`config.mk`:
```
export PLATFORM = asap7
export DESIGN_NAME = line_write_buffer
export DESIGN_NICKNAME = d
export VERILOG_FILES = /design/src/rtl/cache_pkg.sv /design/src/rtl/line_fifo.sv /design/src/rtl/line_write_buffer.sv
export SDC_FILE = /design/constraint.sdc
export NUM_CORES = 2
export LEC_CHECK = 0
export BUFFER_PORTS_ARGS = -buffer_cell BUFx2_ASAP7_75t_R
export CAP_MARGIN = 20
export CORE_UTILIZATION = 40
export CORNER = TC
export CTS_BUF_LIST = BUFx8_ASAP7_75t_R
export DETAILED_ROUTE_END_ITERATION = 8
export HOLD_SLACK_MARGIN = 8.0
export SYNTH_ARGS = -nofsm -noshare
export SYNTH_HDL_FRONTEND = slang
export SYNTH_SLANG_ARGS = --single-unit
```
`constraint.sdc`:
```
# times in ps, capacitances in fF
create_clock -name clk -period 660 [get_ports clk]
set_clock_uncertainty 10 [all_clocks]
set_input_delay 132 -clock clk [delete_from_list [all_inputs] [get_ports clk]]
set_output_delay 132 -clock clk [all_outputs]
set_load 1 [all_outputs]
```
`src/rtl/cache_pkg.sv`:
```
// Shared types for the line write buffer: controller states and the default cache line type.
package cache_pkg;

    localparam int unsigned WORD_W            = 32;
    localparam int unsigned LINE_ADDR_LEN_DEF = 3;
    localparam int unsigned LINE_W_DEF        = WORD_W << LINE_ADDR_LEN_DEF;

    // Line type for the default geometry; other geometries size their ports from WORD_W.
    typedef logic [LINE_W_DEF-1:0] line_t;

    typedef enum logic [1:0] {
        StIdle,
        StDrain,
        StFetch,
        StResp
    } wb_state_e;

endpackage

```
`src/rtl/line_fifo.sv`:
```
// Entry storage for the write buffer: FIFO of {addr, line} with in-place overwrite and a
// parallel address compare that reports the youngest matching valid entry.
module line_fifo #(
    parameter int unsigned DEPTH_LEN = 2,
    parameter int unsigned ADDR_LEN  = 9,
    parameter int unsigned LINE_W    = 256
) (
    input  logic                 clk,
    input  logic                 rst_n,
    input  logic                 i_push,
    input  logic [ADDR_LEN-1:0]  i_push_addr,
    input  logic [LINE_W-1:0]    i_push_line,
    input  logic                 i_pop,
    input  logic                 i_ovr,
    input  logic [DEPTH_LEN-1:0] i_ovr_idx,
    input  logic [LINE_W-1:0]    i_ovr_line,
    input  logic [ADDR_LEN-1:0]  i_cmp_addr,
    output logic                 o_hit,
    output logic [DEPTH_LEN-1:0] o_hit_idx,
    output logic [LINE_W-1:0]    o_hit_line,
    output logic [ADDR_LEN-1:0]  o_head_addr,
    output logic [LINE_W-1:0]    o_head_line,
    output logic [DEPTH_LEN:0]   o_occupancy,
    output logic                 o_full,
    output logic                 o_empty
);

    localparam int unsigned Depth = 1 << DEPTH_LEN;

    logic [ADDR_LEN-1:0]  r_addr [Depth];
    logic [LINE_W-1:0]    r_line [Depth];
    logic [Depth-1:0]     r_valid;
    logic [DEPTH_LEN-1:0] r_wr_ptr;
    logic [DEPTH_LEN-1:0] r_rd_ptr;
    logic [DEPTH_LEN:0]   r_count;

    logic                 w_do_push;
    logic                 w_do_pop;
    logic [DEPTH_LEN-1:0] w_scan_idx;

    assign o_full      = (r_count == (DEPTH_LEN+1)'(Depth));
    assign o_empty     = (r_count == '0);
    assign o_occupancy = r_count;
    assign w_do_push   = i_push && !o_full;
    assign w_do_pop    = i_pop && !o_empty;

    always_ff @(posedge clk or negedge rst_n) begin
        if (!rst_n) begin
            for (int i = 0; i < Depth; i++) begin
                r_addr[i] <= '0;
                r_line[i] <= '0;
            end
            r_valid  <= '0;
            r_wr_ptr <= '0;
            r_rd_ptr <= '0;
            r_count  <= '0;
        end else begin
            if (w_do_push) begin
                r_addr[r_wr_ptr]  <= i_push_addr;
                r_line[r_wr_ptr]  <= i_push_line;
                r_valid[r_wr_ptr] <= 1'b1;
                r_wr_ptr          <= r_wr_ptr + DEPTH_LEN'(1);
            end
            if (w_do_pop) begin
                r_valid[r_rd_ptr] <= 1'b0;
                r_rd_ptr          <= r_rd_ptr + DEPTH_LEN'(1);
            end
            if (i_ovr) begin
                r_line[i_ovr_idx] <= i_ovr_line;
            end
            r_count <= r_count + (DEPTH_LEN+1)'(w_do_push) - (DEPTH_LEN+1)'(w_do_pop);
        end
    end

    // Scan oldest to youngest so the last match wins.
    always_comb begin
        o_hit      = 1'b0;
        o_hit_idx  = '0;
        w_scan_idx = r_rd_ptr;
        for (int k = 0; k < Depth; k++) begin
            w_scan_idx = r_rd_ptr + DEPTH_LEN'(k);
            if (r_valid[w_scan_idx] && (r_addr[w_scan_idx] == i_cmp_addr)) begin
                o_hit     = 1'b1;
                o_hit_idx = w_scan_idx;
            end
        end
    end

    assign o_hit_line  = r_line[o_hit_idx];
    assign o_head_addr = r_addr[r_rd_ptr];
    assign o_head_line = r_line[r_rd_ptr];

endmodule

```
`src/rtl/line_write_buffer.sv`:
```
// Write buffer between a cache and main memory: absorbs line writes, serves reads from
// buffered lines, and drains entries to memory oldest-first when the cache is quiet.
module line_write_buffer
    import cache_pkg::*;
#(
    parameter int unsigned LINE_ADDR_LEN = LINE_ADDR_LEN_DEF,
    parameter int unsigned ADDR_LEN      = 9,
    parameter int unsigned DEPTH_LEN     = 2
) (
    input  logic                                 clk,
    input  logic                                 rst_n,
    input  logic [ADDR_LEN-1:0]                  up_addr,
    input  logic                                 up_rd_req,
    input  logic                                 up_wr_req,
    input  logic [(WORD_W << LINE_ADDR_LEN)-1:0] up_wr_line,
    output logic [(WORD_W << LINE_ADDR_LEN)-1:0] up_rd_line,
    output logic                                 up_gnt,
    output logic [ADDR_LEN-1:0]                  mem_addr,
    output logic                                 mem_rd_req,
    output logic                                 mem_wr_req,
    output logic [(WORD_W << LINE_ADDR_LEN)-1:0] mem_wr_line,
    input  logic [(WORD_W << LINE_ADDR_LEN)-1:0] mem_rd_line,
    input  logic                                 mem_gnt,
    output logic [DEPTH_LEN:0]                   occupancy,
    output logic                                 full,
    output logic                                 empty
);

    localparam int unsigned LineW = WORD_W << LINE_ADDR_LEN;

    wb_state_e            r_state;
    wb_state_e            w_state_d;
    logic [LineW-1:0]     r_rd_line;
    logic [ADDR_LEN-1:0]  r_fetch_addr;

    logic                 w_hit;
    logic [DEPTH_LEN-1:0] w_hit_idx;
    logic [LineW-1:0]     w_hit_line;
    logic [ADDR_LEN-1:0]  w_head_addr;
    logic [LineW-1:0]     w_head_line;
    logic                 w_idle_wr;
    logic                 w_idle_rd;
    logic                 w_push;
    logic                 w_pop;
    logic                 w_ovr;

    // A write outranks a simultaneous read.
    assign w_idle_wr = (r_state == StIdle) && up_wr_req;
    assign w_idle_rd = (r_state == StIdle) && !up_wr_req && up_rd_req;
    assign w_ovr     = w_idle_wr && w_hit;
    assign w_push    = w_idle_wr && !w_hit && !full;
    assign w_pop     = (r_state == StDrain) && mem_gnt;

    line_fifo #(
        .DEPTH_LEN (DEPTH_LEN),
        .ADDR_LEN  (ADDR_LEN),
        .LINE_W    (LineW)
    ) u_line_fifo (
        .clk         (clk),
        .rst_n       (rst_n),
        .i_push      (w_push),
        .i_push_addr (up_addr),
        .i_push_line (up_wr_line),
        .i_pop       (w_pop),
        .i_ovr       (w_ovr),
        .i_ovr_idx   (w_hit_idx),
        .i_ovr_line  (up_wr_line),
        .i_cmp_addr  (up_addr),
        .o_hit       (w_hit),
        .o_hit_idx   (w_hit_idx),
        .o_hit_line  (w_hit_line),
        .o_head_addr (w_head_addr),
        .o_head_line (w_head_line),
        .o_occupancy (occupancy),
        .o_full      (full),
        .o_empty     (empty)
    );

    always_ff @(posedge clk or negedge rst_n) begin
        if (!rst_n) begin
            r_state <= StIdle;
        end else begin
            r_state <= w_state_d;
        end
    end

    always_comb begin
        w_state_d = r_state;
        case (r_state)
            StIdle: begin
                if (up_wr_req) begin
                    // A write that finds the buffer full waits for one drain, then retries.
                    w_state_d = (w_hit || !full) ? StResp : StDrain;
                end else if (up_rd_req) begin
                    w_state_d = w_hit ? StResp : StFetch;
                end else if (!empty) begin
                    w_state_d = StDrain;
                end
            end
            StDrain: if (mem_gnt) w_state_d = StIdle;
            StFetch: if (mem_gnt) w_state_d = StResp;
            StResp:  w_state_d = StIdle;
            default: w_state_d = StIdle;
        endcase
    end

    always_comb begin
        up_gnt      = 1'b0;
        mem_rd_req  = 1'b0;
        mem_wr_req  = 1'b0;
        mem_addr    = '0;
        mem_wr_line = '0;
        case (r_state)
            StDrain: begin
                mem_wr_req  = 1'b1;
                mem_addr    = w_head_addr;
                mem_wr_line = w_head_line;
            end
            StFetch: begin
                mem_rd_req = 1'b1;
                mem_addr   = r_fetch_addr;
            end
            StResp:  up_gnt = 1'b1;
            default: ;
        endcase
    end

    always_ff @(posedge clk or negedge rst_n) begin
        if (!rst_n) begin
            r_rd_line    <= '0;
            r_fetch_addr <= '0;
        end else begin
            if (w_idle_rd) begin
                if (w_hit) begin
                    r_rd_line <= w_hit_line;
                end else begin
                    r_fetch_addr <= up_addr;
                end
            end
            if ((r_state == StFetch) && mem_gnt) begin
                r_rd_line <= mem_rd_line;
            end
        end
    end

    assign up_rd_line = r_rd_line;

endmodule
```
==> flow_summary_export.csv <==
group,metric,value,unit
timing,timing_hold_violations_final,0,
pwr,powerDensity,11100,nW/um2
detailed_routing,postRouteAntennaNets,0,
synth,syn_inst,10600,
min_path,timing.hold.worst.class,"primary input to flip-flop",
detailed_routing,total_m3_wirelength_after_detailed_routing,22800,um
critical_path,worst_ep_required_time,518,ps
clocking,cts_max_level,4,
critical_path,critical_path.max_fanout,161,
placement,numPlacedInstances,13000,
global_route,grt_remaining_overflow,0,
detailed_routing,drc,0,
critical_path,worst-setup-path-type,"flip-flop to primary output",
clocking,worst_skew_pair.late_latency,132,ps
placement,placed_cell_area,1450,um2
synth,synth_top_area_frac,0.379,
floorplan,fp.coreArea,3320,um2
global_route,global_route.usage.total,0.144,
detailed_routing,routed_wl,47000,um
final_layout,finish.instance_area,1570,um2
detailed_routing,vias,120000,
timing,max-slew-margin-rel,-0.282,
floorplan,die_area,3580,um2
synth,ys_warn_count,1,
placement,portBuffers,1054,
synth,ys_async_sr_fraction,1.00,
pwr,vdd.ir_drop.worst,3.82,mV
detailed_routing,drt-vias-per-instance,8.70,
timing,tightestPinTransition,410,ps
timing,rsz_0062_raised_after_global_routing,"true",
timing,final.setup.tns,-23934,ps
synth,synth.top_cells.by_area,"DFFASRHQNx1 (38%), NOR2x1 (8.6%), AND3x1 (6.7%)",
detailed_routing,detailedRoute.firstIterationViolations,3175,
timing,layout_min_cycle_time,764,ps
clocking,buffer_levels_on_the_longest_clock_path,4,
clocking,tritoncts.num_buffers,179,
detailed_routing,dr_wl_m4,6760,um
timing,clock.fmax,1.31,GHz
floorplan,initial_core_util,0.403,
clocking,cts_root_buf,"BUFx8",
clocking,tritoncts_num_sinks,1338,
final_layout,post_layout_nonfiller_instances,13800,
final_layout,finalNetCount,13500,
synth,synth.ff_latch_count,1338,
run_status,outcome,"finished with violations",
synth,ys_top_cells_by_count,"DFFASRHQNx1 (1,338), NOR2x1 (1,311), INVx1 (1,076)",
floorplan,boundaryPins,1055,
timing,final_critical_path_setup_slack,-104,ps
clocking,clk_slew_on_worst_s_h_paths,17,ps
floorplan,fp.dieH,59.9,um
synth,synthesis.area_per_instance,0.126,um2
detailed_routing,number_of_detailed_routing_iterations_run_before_antenna_repair,5,
global_route,grt_first_pass_wirelength,64600,um
final_layout,synthToLayoutAreaGrowth,17.0,%
timing,setup-violations-final,941,
synth,yosysTopAreaCell,"DFFASRHQNx1",
detailed_routing,m2_wirelength,15500,um
run_status,failed_checks,"max-slew violations, negative setup slack",
final_layout,post_route_cells_drive_above_1_share,0.296,
synth,dominantRegCellSynth,"DFFASRHQNx1",
final_layout,filler_cell_count,17000,
critical_path,worst_setup_path_end_kind,"primary output",
timing,timing.final.crit_share,1.16,
synth,synth.lib_cells_used.distinct,48,
placement,gp_routability_congestion,0.593,
critical_path,worst_setup_path_start_kind,"flip-flop",
job,max_cap_viol_count,0,
clocking,cts_tree,"done",
timing,max_slew_vio_count,45,
critical_path,timing.critical_path.arrival,622,ps
pwr,static-leakage-power,1220,nW
final_layout,finalCoreUtilization,0.471,
placement,preCtsSetupSlack,-12.6,ps
floorplan,placement_rows,213,
detailed_routing,post_drt_wl_per_cell,3.41,um
synth,synth.most_common_cell,"DFFASRHQNx1",
placement,place.detailed.hpwl,30100,um
global_route,grt_pass1_vias,102000,
final_layout,diodes,0,
synth,ys_seq_area_frac,0.379,
floorplan,dieWidth,59.9,um
synth,synthesis.area,1340,um2
global_route,pin_count_of_the_biggest_net_entering_global_routing,159,
worst paths after layout:
kind | from | endpoint | slack (ps) | cells past startpoint
worst max register to register | u_line_fifo.r_rd_ptr[0]$_DFFE_PN0P_ | u_line_fifo.r_line[494]$_DFF_PN0_ | -51 | 19
worst min register to register | r_fetch_addr[1]$_DFFE_PN0P_ | r_fetch_addr[1]$_DFFE_PN0P_ | 60 | 2
worst max-delay path | u_line_fifo.r_rd_ptr[0]$_DFFE_PN0P_ | mem_wr_line[55] | -104 | 5
max in group asynchronous | rst_n | u_line_fifo.r_line[243]$_DFF_PN0_ | 384 | 4
worst min-delay path | mem_rd_line[3] | up_rd_line[3]$_DFFE_PN0P_ | 30 | 4
min in group asynchronous | rst_n | u_line_fifo.r_line[983]$_DFF_PN0_ | 42 | 3
timing repair:
item	CTS	global route
setup buffers	6	93
gates cloned	27	67
setup endpoints to repair	242	1388
resized for setup	147	256
hold buffers	270	0
pin swaps	38	114
hold endpoints to repair	1036	0
power breakdown:
part	switching, W	internal (W)
combinational	0.00434	0.00510
clock	0.000964	0.00124
sequential	0.00152	0.00424
through the flow:
stage | hold slack, ps | power (W)
6_report | 30.0 | 0.0174
5_1_grt | 13.5 | 0.0179
4_1_cts | 8.02 | 0.0169
3_5_place_dp | 59.6 | 0.0144
3_3_place_gp | 59.7 | 0.0143
2_1_floorplan | 57.7 | 0.0127
routing by layer:
layer  track usage  up-vias  part of all wire
M3           0.294    11200              0.48
M5          0.0384       14             0.042
M6        0.000238        4           0.00038
M7        0.000412        -           0.00030
M2           0.328    66400              0.33
M4          0.0440     1417              0.14
M1               -    40800                 -
sequential cells by signal (all words and copies together) (netlist names):
name	cells
up_rd_line	256
u_line_fifo.r_addr	36
u_line_fifo.r_valid	4
u_line_fifo.r_rd_ptr	2
u_line_fifo.r_line	1024
r_fetch_addr	9
u_line_fifo.o_occupancy	3
u_line_fifo.r_wr_ptr	2
r_state	2
cell type report:
class / instances / area (um2) / area share
clock buffers: 239 / 41.8 / 0.0267
clock inverters: 76 / 4.16 / 0.00265
inverters: 1078 / 47.4 / 0.0303
multi-input cells: 7078 / 686 / 0.438
flip-flops and latches: 1338 / 507 / 0.324
well taps: 641 / 18.7 / 0.0119
tie cells: 1338 / 58.5 / 0.0374
repair buffers: 1996 / 202 / 0.129
cell usage in the layout (no fill, tap or decap), types with 7 or more instances in the layout:
master       instances
AND2x2              31
AND3x1            1026
AND4x1             762
AO21x1             446
AO21x2             631
AO32x1             261
AOI211x1             7
AOI21x1             21
BUFx10              11
BUFx12f             65
BUFx16f             50
BUFx2             1286
BUFx24              26
BUFx3              325
BUFx4               21
BUFx4f              14
BUFx6f             181
BUFx8              253
DFFASRHQNx1       1338
INVx1             1123
INVx2               16
NAND2x1            557
NAND2x2             22
NOR2x1            1301
NOR2x2              13
OA211x2            556
OA21x2             303
OAI21x1             10
OAI22x1              7
OR3x1              523
OR4x1              510
TIEHIx1           1338
XNOR2x2             30
worst max-delay path, stage by stage (launching register included):
cell and delay, ps:
DFFASRHQNx1 72, BUFx24 44, BUFx24 95, OA211x2 75, OA21x2 29, BUFx2 22
kinds of logic (layout without fill, tap and decap cells):
family                     Yosys count  count (layout)  share of synthesized area
adders and majority gates            1               1                   0.000152
DFF                               1338            1338                      0.379
AOI/OAI and AO/OA                 2270            2270                      0.180
and+or+nand+nor                   4773            4773                      0.327
xor gates and xnor gates            34              34                    0.00407
other                                1            1338                  0.0000327
buffers and inverters             2198            3389                      0.111
No activity file was read; power rests on OpenSTA's default activity.
